File: src/rtl/handshake_rr_arbiter_pkg.sv
// Shared arbiter definitions: FSM encoding and index-width helper.
package handshake_pkg;

  typedef enum logic {
    ST_IDLE = 1'b0,
    ST_LOCK = 1'b1
  } state_t;

  function automatic int clog2(input int n);
    int r;
    r = 0;
    while ((1 << r) < n) r++;
    return (r < 1) ? 1 : r;
  endfunction

endpackage

File: src/rtl/handshake_rr_arbiter_if.sv
// Valid/ready bundle between N requesters, the arbiter and one downstream consumer.
interface handshake_rr_arbiter_if
  import handshake_pkg::*;
#(
  parameter int WIDTH = 32,
  parameter int N     = 4
);
  localparam int IDXW = clog2(N);

  logic [N-1:0]       valid_i;
  logic [N-1:0]       ready_o;
  logic [N*WIDTH-1:0] data_i;
  logic [N-1:0]       last_i;
  logic               valid_o;
  logic               ready_i;
  logic [WIDTH-1:0]   data_o;
  logic               last_o;
  logic [IDXW-1:0]    src_o;

  modport master (
    output valid_i, data_i, last_i, ready_i,
    input  ready_o, valid_o, data_o, last_o, src_o
  );

  modport slave (
    input  valid_i, data_i, last_i, ready_i,
    output ready_o, valid_o, data_o, last_o, src_o
  );

endinterface

File: src/rtl/handshake_rr_arbiter_rr_pick.sv
// Combinational round-robin picker: first set req bit at or above ptr, wrapping modulo N.
module rr_pick #(
  parameter int N    = 4,
  parameter int IDXW = 2
) (
  input  logic [N-1:0]    req,
  input  logic [IDXW-1:0] ptr,
  output logic [IDXW-1:0] idx,
  output logic            any
);

  logic [2*N-1:0] dbl;
  logic [2*N-1:0] masked;

  // Lower copy masked below ptr, upper copy whole: the lowest surviving bit is the winner.
  always_comb begin
    dbl    = {req, req};
    masked = '0;
    idx    = '0;
    any    = 1'b0;
    for (int i = 0; i < 2 * N; i++) begin
      masked[i] = dbl[i] && (i >= int'(ptr));
    end
    for (int i = 2 * N - 1; i >= 0; i--) begin
      if (masked[i]) begin
        idx = IDXW'(i % N);
        any = 1'b1;
      end
    end
  end

endmodule

File: src/rtl/handshake_rr_arbiter.sv
// Round-robin N:1 valid/ready arbiter with per-packet locking and a registered output stage.
// One cycle latency, one beat per cycle; ready_o follows ready_i combinationally.
module handshake_rr_arbiter
  import handshake_pkg::*;
#(
  parameter int WIDTH = 32,
  parameter int N     = 4
) (
  input logic                 clk,
  input logic                 rstn,
  handshake_rr_arbiter_if.slave bus
);

  localparam int IDXW = clog2(N);

  state_t          state;
  logic [IDXW-1:0] ptr;
  logic [IDXW-1:0] owner;
  logic [IDXW-1:0] pick_idx;
  logic [IDXW-1:0] sel;
  logic [IDXW-1:0] next_ptr;
  logic            pick_any;
  logic            owner_valid;
  logic            sel_valid;
  logic            load;
  logic            xfer;
  logic            sel_last;
  logic [WIDTH-1:0] sel_data;
  logic [N-1:0]    ready;

  rr_pick #(.N(N), .IDXW(IDXW)) u_pick (
    .req (bus.valid_i),
    .ptr (ptr),
    .idx (pick_idx),
    .any (pick_any)
  );

  assign load      = !bus.valid_o || bus.ready_i;
  assign sel       = (state == ST_LOCK) ? owner : pick_idx;
  assign sel_valid = (state == ST_LOCK) ? owner_valid : pick_any;
  // Held low during reset so no requester sees a grant that the output stage cannot take.
  assign xfer      = rstn && load && sel_valid;
  assign next_ptr  = (sel == IDXW'(N - 1)) ? '0 : sel + 1'b1;

  always_comb begin
    ready       = '0;
    sel_data    = '0;
    sel_last    = 1'b0;
    owner_valid = 1'b0;
    for (int k = 0; k < N; k++) begin
      if (IDXW'(k) == owner) owner_valid = bus.valid_i[k];
      if (IDXW'(k) == sel) begin
        ready[k] = xfer;
        sel_data = bus.data_i[k*WIDTH +: WIDTH];
        sel_last = bus.last_i[k];
      end
    end
  end

  assign bus.ready_o = ready;

  always_ff @(posedge clk or negedge rstn) begin
    if (!rstn) begin
      state <= ST_IDLE;
      ptr   <= '0;
      owner <= '0;
    end else if (xfer) begin
      case (state)
        ST_IDLE: begin
          if (!sel_last) begin
            state <= ST_LOCK;
            owner <= sel;
          end
        end
        ST_LOCK: begin
          if (sel_last) state <= ST_IDLE;
        end
        default: state <= ST_IDLE;
      endcase
      // Fairness advances per packet, so only the closing beat moves the pointer.
      if (sel_last) ptr <= next_ptr;
    end
  end

  always_ff @(posedge clk or negedge rstn) begin
    if (!rstn) begin
      bus.valid_o <= 1'b0;
      bus.data_o  <= '0;
      bus.last_o  <= 1'b0;
      bus.src_o   <= '0;
    end else if (load) begin
      bus.valid_o <= xfer;
      if (xfer) begin
        bus.data_o <= sel_data;
        bus.last_o <= sel_last;
        bus.src_o  <= sel;
      end
    end
  end

endmodule

File: src/flat_wrapper.sv
// flat-port wrapper written by rule: the top's interface ports become plain ports
module handshake_rr_arbiter_flat import handshake_pkg::*;
#(
  parameter int WIDTH = 32,
  parameter int N     = 4
)
  (clk, rstn, bus_valid_i, bus_data_i, bus_last_i, bus_ready_i, bus_ready_o, bus_valid_o, bus_data_o, bus_last_o, bus_src_o);
  handshake_rr_arbiter_if #(.WIDTH(WIDTH), .N(N)) bus_i ();
  input logic clk;
  input logic rstn;
  input wire logic [$bits(bus_i.valid_i)-1:0] bus_valid_i;
  input wire logic [$bits(bus_i.data_i)-1:0] bus_data_i;
  input wire logic [$bits(bus_i.last_i)-1:0] bus_last_i;
  input wire logic [$bits(bus_i.ready_i)-1:0] bus_ready_i;
  output wire logic [$bits(bus_i.ready_o)-1:0] bus_ready_o;
  output wire logic [$bits(bus_i.valid_o)-1:0] bus_valid_o;
  output wire logic [$bits(bus_i.data_o)-1:0] bus_data_o;
  output wire logic [$bits(bus_i.last_o)-1:0] bus_last_o;
  output wire logic [$bits(bus_i.src_o)-1:0] bus_src_o;
  assign bus_i.valid_i = bus_valid_i;
  assign bus_i.data_i = bus_data_i;
  assign bus_i.last_i = bus_last_i;
  assign bus_i.ready_i = bus_ready_i;
  assign bus_ready_o = bus_i.ready_o;
  assign bus_valid_o = bus_i.valid_o;
  assign bus_data_o = bus_i.data_o;
  assign bus_last_o = bus_i.last_o;
  assign bus_src_o = bus_i.src_o;
  handshake_rr_arbiter #(.WIDTH(WIDTH), .N(N)) u_core (.clk(clk), .rstn(rstn), .bus(bus_i));
endmodule
File: config.mk
export PLATFORM = asap7
export DESIGN_NAME = handshake_rr_arbiter_flat
export DESIGN_NICKNAME = d
export VERILOG_FILES = /design/src/rtl/handshake_rr_arbiter_pkg.sv /design/src/rtl/handshake_rr_arbiter_if.sv /design/src/rtl/handshake_rr_arbiter_rr_pick.sv /design/src/rtl/handshake_rr_arbiter.sv /design/src/flat_wrapper.sv
export SDC_FILE = /design/constraint.sdc
export NUM_CORES = 1
export LEC_CHECK = 0
export BUFFER_PORTS_ARGS = -buffer_cell BUFx2_ASAP7_75t_R
export CORE_ASPECT_RATIO = 0.9
export CORE_UTILIZATION = 53
export CORNER = TC
export DETAILED_ROUTE_END_ITERATION = 8
export PLACE_DENSITY = 0.85
export SETUP_SLACK_MARGIN = 5.0
export SYNTH_ARGS = -nofsm -noshare
export SYNTH_HDL_FRONTEND = slang
export SYNTH_HIERARCHICAL = 1
export SYNTH_MINIMUM_KEEP_SIZE = 0
export SYNTH_SLANG_ARGS = --single-unit
File: constraint.sdc
# times in ps, capacitances in fF
create_clock -name clk -period 670 [get_ports clk]
set_input_delay 100.5 -clock clk [delete_from_list [all_inputs] [get_ports clk]]
set_output_delay 100.5 -clock clk [all_outputs]
set_load 1 [all_outputs]
==> out/metrics.cfg, run 1 <==
[outcome]
outcome = completed

[clocking]
clkTransAtPathRegs_ps = 36
clock_sinks = 41
numCtsBuffers = 5
post-cts-setup-buffers = 0
post_cts_resize_count = 0
ctsRootBufferMaster = BUFx2
cts_buffer_depth = 2
clk_latency_ps = 54
holdBufCountCts = 0
h-tree-depth = 2
cts_tree = done

[timing]
finalHoldViolations = 0
relSlewSlack_pct = 45.0
setup-violations-final = 0
rsz0062_at_grt = no
maxSlewViolCount = 0
period_minus_slack_ps = 553
worstMarginPinSlew_ps = 176
hold-worst-slack_ps = 57.0
fin_skew_ps = 4.96
fin_crit_sh_pct = 82.6
fmax_ghz = 1.81
setup_tns_ps = 0

[floorplanning]
core_area_um2 = 90.9
row_count = 33
start_util_pct = 55.0
die_w_um = 12.2
die-area_um2 = 137
die_h_um = 11.2
io_pins = 179

[worst_setup_path]
crit_family = simple AND/OR/NAND/NOR gates
timing.rr.start = u_core/state
path_cells = INVx1, AO21x1, AOI21x1, OA22x2, NAND2x1, NAND2x2, OR3x1, INVx2, BUFx2
worstSetupStartpointType = register
cp_max_fo = 36
cp.arrival_ps = 453
cp-end-kind = output port
cpMaxStageDelayCell = NAND2x2
required_ps = 570
path_class = reg2out
reg2reg_depth = 7
r2r_end = u_core/bus.data_o[14]
path_buf_inv = 3
slowest_delay_ps = 81
reg2reg_slack_ps = 194

[synth]
synth_area_um2 = 50.0
ys_ff_latch = 41
synth_seq_area_share_pct = 31.1
ys.flop_type = DFFASRHQNx1
yosys_warnings = 34
synth_cell_types = 31
synth_top_area_share_pct = 31.1
synth.area.top_cells = DFFASRHQNx1, AND3x1, AO221x1
synthCells = 411
synth_top_cell_by_area = DFFASRHQNx1
async_reset_ff_share_pct = 100
synth.avg_cell_area_um2 = 0.122

[hold_path]
whs_endpoint = u_core/bus.src_o[0]
hold_path.class = reg2reg
hp-start = u_core/bus.src_o[0]
hold_depth = 1

[grt]
overflow = 0
grt_use_total_pct = 11.6
first_global_vias = 4383
m2_usage_pct = 26.7
m3_usage_pct = 21.6
grt_max_degree = 69
m4_usage_pct = 4.35
grt_pass1_wl_um = 2090
busiest_layer = M2

[cells_and_area]
drive_above_1_share_pct = 47.2
multi_input_area_um2 = 28.2
antennaDiodeCount = 0
regArea_um2 = 15.5
final_nets = 742
fill_cells = 549
area_delta_synth_final_pct = 27.3

[place]
routabilityCongestion = 0.551
dp_hpwl_um = 995
port_buffers = 178

[drt]
first_pass_iters = 5
post_drt_wl_per_cell_um = 1.96
vias = 4719
drt_wl_total_um = 1320
drt_iter0_markers = 105
drc = 0
via_per_inst = 7.04
detail-route-antenna-nets = 0

[power_and_ir_drop]
ir_drop_uv = 3660
total_leakage_power_nw = 45.3
power_density_mw_per_mm2 = 9840

[job]
cap_violations = 0

==> cells by family after synthesis <==
kind of cell	count (synthesis)	share of synthesized area [%]
other	1	0.0874
xor gates and xnor gates	1	0.321
buffers and inverters	87	12.5
and+or+nand+nor	160	28.9
AOI/OAI and AO/OA	121	27.1
DFF	41	31.1
==> synth_stat cells, types with 2 or more instances <==
cell type	number
NOR2x1	2
AND3x1	69
AO221x1	34
OR2x2	3
OA21x2	40
BUFx3	8
AND2x2	36
NAND2x2	4
INVx1	44
BUFx4f	3
AOI21x1	4
BUFx12f	3
INVx2	3
BUFx2	19
DFFASRHQNx1	41
NAND2x1	7
BUFx6f	6
OR3x1	35
AO21x1	38
==> power breakdown <==
group	switching (mW)	internal, mW	total [mW]
Clock	0.0224	0.0120	0.0344
Sequential	0.0157	0.128	0.144
Combinational	0.219	0.230	0.448
Total	0.257	0.370	0.627
==> per-layer routing <==
layer	wire (um)	vias to the layer above	share of wire, %
M6	0	0	0
M1	-	1788	-
M4	188	98	14
M2	464	2364	35
M7	0	-	0
M3	578	469	44
M5	84	0	6.4
==> registers in the layout, summed over array words and instances, names as in the netlist <==
name and flops:
u_core/bus.last_o 1, u_core/bus.src_o 2, u_core/ptr 2, u_core/owner 2, u_core/bus.valid_o 1, u_core/bus.data_o 32
u_core/state 1
==> worst reg2reg max path, delay by kind of cell (launching register included) <==
| family | cells | stage delay (ps) |
|---|---|---|
| flops | 1 | 102 |
| simple gates | 4 | 239 |
| compound gates | 2 | 43 |
| buf+inv | 1 | 74 |
==> cell usage in the layout, fill, tap and decap left out, types with 7 or more instances in the layout <==
cell type    instances
BUFx2              186
TIEHIx1             41
AND3x1              69
NAND2x1              7
OA21x2              40
AO21x1              38
OR3x1               35
AND2x2              36
AO221x1             34
INVx1               44
DFFASRHQNx1         41
==> per-stage QoR <==
stage                     power, mW  instance area, um^2  instances  utilization, %  worst slack (ps)
after floorplan               0.552                 51.8        451               -               271
after global placement        0.587                 63.1        662            69.4               160
after detailed placement      0.593                 63.1        662            69.4               157
after CTS                     0.626                 63.7        670            70.0               131
after global routing          0.653                 63.7        670            70.0               104
final                         0.627                 63.7        670            70.0               117
==> how the worst max path moves through the flow <==
stage | from | to | slack, ps | cells past startpoint
2_1_floorplan | bus_valid_i[0] | bus_ready_o[0] | 271 | 8
3_3_place_gp | bus_valid_i[0] | bus_ready_o[1] | 160 | 9
3_5_place_dp | bus_valid_i[0] | bus_ready_o[1] | 157 | 9
4_1_cts | u_core/ptr[1] | bus_ready_o[1] | 131 | 9
5_1_grt | u_core/ptr[1] | bus_ready_o[1] | 104 | 9
6_report | u_core/ptr[1] | bus_ready_o[1] | 117 | 9
==> layout make-up <==
| type | count | share of cell area (%) |
|---|---|---|
| clock buffer | 8 | 0.916 |
| inverter | 48 | 3.41 |
| multi-input combinational | 282 | 44.2 |
| sequential | 41 | 24.4 |
| tap | 66 | 3.02 |
| tie | 41 | 2.82 |
| timing repair buffer | 184 | 21.2 |
Note: power is estimated with default switching activity, not from simulation.
==> inputs of run 2 (changes only) <==
--- a/config.mk
+++ b/config.mk
@@ -7,10 +7,10 @@
 export LEC_CHECK = 0
 export BUFFER_PORTS_ARGS = -buffer_cell BUFx2_ASAP7_75t_R
 export CORE_ASPECT_RATIO = 0.9
-export CORE_UTILIZATION = 53
+export CORE_UTILIZATION = 49
 export CORNER = TC
 export DETAILED_ROUTE_END_ITERATION = 8
-export PLACE_DENSITY = 0.85
+export PLACE_DENSITY = 0.79
 export SETUP_SLACK_MARGIN = 5.0
 export SYNTH_ARGS = -nofsm -noshare
 export SYNTH_HDL_FRONTEND = slang
==> constraint.sdc (replaced) <==
# times in ps, capacitances in fF
create_clock -name clk -period 570 [get_ports clk]
set_input_delay 85.5 -clock clk [delete_from_list [all_inputs] [get_ports clk]]
set_output_delay 85.5 -clock clk [all_outputs]
set_load 1 [all_outputs]
==> run 2 against run 1 <==
Sequential share of layout area fell by 0.089 points; routed wire length is 0.38% higher; critical path depth up 1; core utilization decreased by 6.1 points; combinational power grew 18%; via count increased by 0.59%; hold slack worse by 6.0 ps; sequential power is 17% higher; register-to-register slack got worse by 82 ps; global-route usage down 0.96 points; critical path type unchanged; highest routed layer unchanged.
==> out/metrics.cfg, run 2 (synthesis results as in run 1) <==
[floorplanning]
die-area_um2 = 147
core_area_um2 = 100
start_util_pct = 50.0
die_w_um = 12.7
row_count = 35
io_pins = 179
die_h_um = 11.6

[cells_and_area]
top_register = u_core/bus.data_o
layout_commonest_cell = BUFx2
final_cells = 674
antennaDiodeCount = 0
most-common-layout-cells = BUFx2, AND3x1, INVx1, DFFASRHQNx1, TIEHIx1
area_delta_synth_final_pct = 27.8
final_nets = 743
largest_reg_flops = 32
drive_above_1_share_pct = 47.2

[power_and_ir_drop]
ir_drop_uv = 4010
power_density_mw_per_mm2 = 11600
total_leakage_power_nw = 45.5
power_mw = 0.741

[timing]
maxSlewViolCount = 0
fin_crit_sh_pct = 95.2
period_minus_slack_ps = 543
setup-violations-final = 0
fmax_ghz = 1.84
hold-worst-slack_ps = 51.0
fin_skew_ps = 5.55
rsz0062_at_grt = no
relSlewSlack_pct = 35.5
worst_slack_ps = 27.5
finalHoldViolations = 0
worstMarginPinSlew_ps = 206
setup_tns_ps = 0

[hold_path]
hold_path.class = in2reg

[clocking]
h-tree-depth = 2
ctsRootBufferMaster = BUFx2
clkTransAtPathRegs_ps = 37
clock_sinks = 41
cts_tree = done
cts_buffer_depth = 2
post-cts-setup-buffers = 0
clk_latency_ps = 54
numCtsBuffers = 5
post_cts_resize_count = 0
holdBufCountCts = 0

[place]
pre_cts_slack_ps = 102
dp_hpwl_um = 983
placedCellCount = 667
port_buffers = 178
routabilityCongestion = 0.557

[worst_setup_path]
cp-end-kind = output port
cp_max_fo = 67
required_ps = 485
cp.arrival_ps = 457
path_class = reg2out
worstSetupStartpointType = register

[drt]
drt_iter0_markers = 135
wl_m2_um = 485
first_pass_iters = 3
drt_wl_total_um = 1320
m4WireLength_um = 183
detail-route-antenna-nets = 0
via_per_inst = 7.04
post_drt_wl_per_cell_um = 1.96
vias = 4747
wl_m3_um = 565
drc = 0

[grt]
grt_max_degree = 69
first_global_vias = 4514
grt_pass1_wl_um = 2060
overflow = 0
grt_use_total_pct = 10.6

[job]
cap_violations = 0

[outcome]
outcome = completed

## run 2: metal layers
metal  track usage, %  part of all wire (%)  up-vias
M5               3.78                   6.5        0
M2               25.2                    37     2422
M6                  0                     0        0
M7                  0                     0        -
M1                  -                     -     1789
M4               4.27                    14      105
M3               19.1                    43      431
## run 2: cell type report
class                      instances  area [um^2]
clock buffer                       7        0.612
fill                             609         36.1
multi-input combinational        282         28.2
timing repair buffer             185         13.6
tap                               70         2.04
sequential                        41         15.5
tie                               41         1.79
inverter                          48         2.17
## run 2: worst paths after layout
kind                                     start  depth (start not counted)  slack (ps)               endpoint
max                              u_core/ptr[1]                         10          27         bus_ready_o[1]
min                                bus_ready_i                          3          51     u_core/bus.valid_o
max reg2reg                       u_core/state                          7         113   u_core/bus.data_o[1]
min reg2reg                u_core/bus.src_o[0]                          1          56    u_core/bus.src_o[0]
max in group asynchronous                 rstn                          2         464   u_core/bus.data_o[2]
min in group asynchronous                 rstn                          2          64  u_core/bus.data_o[20]
## run 2: power breakdown
group	leakage (nW)	total (mW)	switching, mW	internal [mW]
Combinational	37.1	0.529	0.258	0.271
Sequential	7.71	0.169	0.0184	0.151
Clock	0.648	0.0426	0.0260	0.0166
Total	45.5	0.741	0.303	0.438
## run 2: stage by stage
step / utilization (%) / instance area, um^2
6_report: 63.9 / 63.9
4_1_cts: 63.9 / 63.9
5_1_grt: 63.9 / 63.9
2_1_floorplan: - / 51.8
3_3_place_gp: 63.3 / 63.3
3_5_place_dp: 63.3 / 63.3
## run 2: critical path, cell delays in order, from the launching register on
cell	delay, ps
DFFASRHQNx1	62
INVx1	33
INVx3	14
OR3x1	30
OA211x2	39
NAND2x2	16
BUFx3	62
AND2x2	52
OR3x1	21
INVx2	7
BUFx2	18
==> inputs of run 3 (changes only) <==
--- a/config.mk
+++ b/config.mk
@@ -10,7 +10,7 @@
 export CORE_UTILIZATION = 49
 export CORNER = TC
 export DETAILED_ROUTE_END_ITERATION = 8
-export PLACE_DENSITY = 0.79
+export PLACE_DENSITY = 0.83
 export SETUP_SLACK_MARGIN = 5.0
 export SYNTH_ARGS = -nofsm -noshare
 export SYNTH_HDL_FRONTEND = slang
==> run 3 against run 2 <==
Routed wire length up 0.23%; sequential cell count unchanged; combinational power about the same; clock skew down 0.27 ps; global-route usage up 0.25 points; sequential share of layout area about the same; via count up 0.42%; core utilization about the same; cell count down 0.15%; critical endpoint is now bus_ready_o[2]; largest cell class unchanged.
==> out/metrics.cfg, run 3 (synthesis results as in run 1) <==
[outcome]
outcome = completed

[timing]
finalHoldViolations = 0
setup-violations-final = 0
fin_skew_ps = 5.28
relSlewSlack_pct = 51.9
setup_tns_ps = 0
fmax_ghz = 2.04
maxSlewViolCount = 0
period_minus_slack_ps = 490
worstMarginPinSlew_ps = 154
rsz0062_at_grt = no
fin_crit_sh_pct = 86.0

[floorplanning]
die_h_um = 11.6
io_pins = 179
start_util_pct = 50.0
die_w_um = 12.7
die-area_um2 = 147
row_count = 35
core_area_um2 = 100

[clocking]
post-cts-setup-buffers = 0
holdBufCountCts = 0
h-tree-depth = 2
ctsRootBufferMaster = BUFx2
cts_buffer_depth = 2
clock_sinks = 41
post_cts_resize_count = 0
clk_latency_ps = 53
cts_tree = done
numCtsBuffers = 5
clkTransAtPathRegs_ps = 36

[worst_setup_path]
cpMaxStageDelayCell = DFFASRHQNx1
cp_max_fo = 36
path_buf_inv = 1
crit_family = simple AND/OR/NAND/NOR gates
required_ps = 485
slowest_delay_ps = 101
path_cells = OR2x2, NAND2x2, AND3x1, BUFx2
path_class = reg2out
cp.arrival_ps = 405
worstSetupStartpointType = register
cp-end-kind = output port
reg2reg_slack_ps = 92

[drt]
drc = 0
vias = 4767
drt_iter0_markers = 111
post_drt_wl_per_cell_um = 1.97
detail-route-antenna-nets = 0
first_pass_iters = 4
via_per_inst = 7.08
drt_wl_total_um = 1320

[power_and_ir_drop]
ir_drop_uv = 5150
power_mw = 0.739
total_leakage_power_nw = 45.5
power_density_mw_per_mm2 = 11600

[grt]
grt_use_total_pct = 10.8
grt_pass1_wl_um = 2110
grt_max_degree = 69
overflow = 0
first_global_vias = 4466

[cells_and_area]
final_nets = 742
final_cells = 673
area_delta_synth_final_pct = 27.7
layout_commonest_cell = BUFx2
drive_above_1_share_pct = 47.1
antennaDiodeCount = 0
largest_reg_flops = 32
most-common-layout-cells = BUFx2, AND3x1, INVx1, DFFASRHQNx1, TIEHIx1
utilization_pct = 63.9
top_register = u_core/bus.data_o

[place]
port_buffers = 178
placedCellCount = 666
routabilityCongestion = 0.542
dp_hpwl_um = 987

[job]
cap_violations = 0

[hold_path]
hold_path.class = in2reg

## run 3: changes by cell type in the layout (fill, tap and decap cells not counted), sizes merged
cell	delta
BUF	-1
## run 3: layout make-up
type | instances | area [um^2]
Clock buffer | 7 | 0.612
Fill cell | 609 | 36.1
Inverter | 48 | 2.17
Multi-Input combinational cell | 282 | 28.2
Sequential cell | 41 | 15.5
Tap cell | 70 | 2.04
Tie cell | 41 | 1.79
Timing Repair Buffer | 184 | 13.6
## run 3: metrics by stage
stage               worst slack, ps  cell area, um^2  hold slack (ps)
floorplan                       198             51.8             56.0
global placement               97.0             63.3             58.0
detailed placement             88.2             63.3             58.2
CTS                            81.7             63.9             50.9
global route                   64.1             63.9             49.5
finish                         80.0             63.9             51.3
## run 3: final timing paths
kind | startpoint | to | depth (start not counted)
setup / recovery | u_core/state | bus_ready_o[2] | 4
hold / removal | bus_ready_i | u_core/bus.valid_o | 3
setup reg to reg | u_core/ptr[1] | u_core/bus.data_o[24] | 11
hold reg to reg | u_core/bus.src_o[0] | u_core/bus.src_o[0] | 1
max in group asynchronous | rstn | u_core/bus.data_o[10] | 2
min in group asynchronous | rstn | u_core/bus.data_o[25] | 2
## run 3: per-layer routing
metal	wire length, um	vias to the layer above	share of wire [%]	track usage [%]
M6	0	0	0	0
M7	0	-	0	0
M1	-	1787	-	-
M4	218	102	16	4.62
M5	74	0	5.6	3.22
M2	467	2396	35	25.6
M3	562	482	42	20.0
## run 3: worst register-to-register path, stage by stage, from the launching register on
cell         delay (ps)
DFFASRHQNx1          61
INVx1                33
INVx3                15
OR3x1                29
OA211x2              39
NAND2x2              57
NAND2x2              82
BUFx6f               56
AND2x2               37
OR3x1                28
AO21x1               22
OA21x2               18
## run 3: where the power goes
part           leakage [nW]  switching [mW]  total [mW]  internal, mW
logic                  37.1           0.257       0.527         0.270
registers              7.71          0.0180       0.169         0.151
clock network         0.648          0.0265      0.0431        0.0166
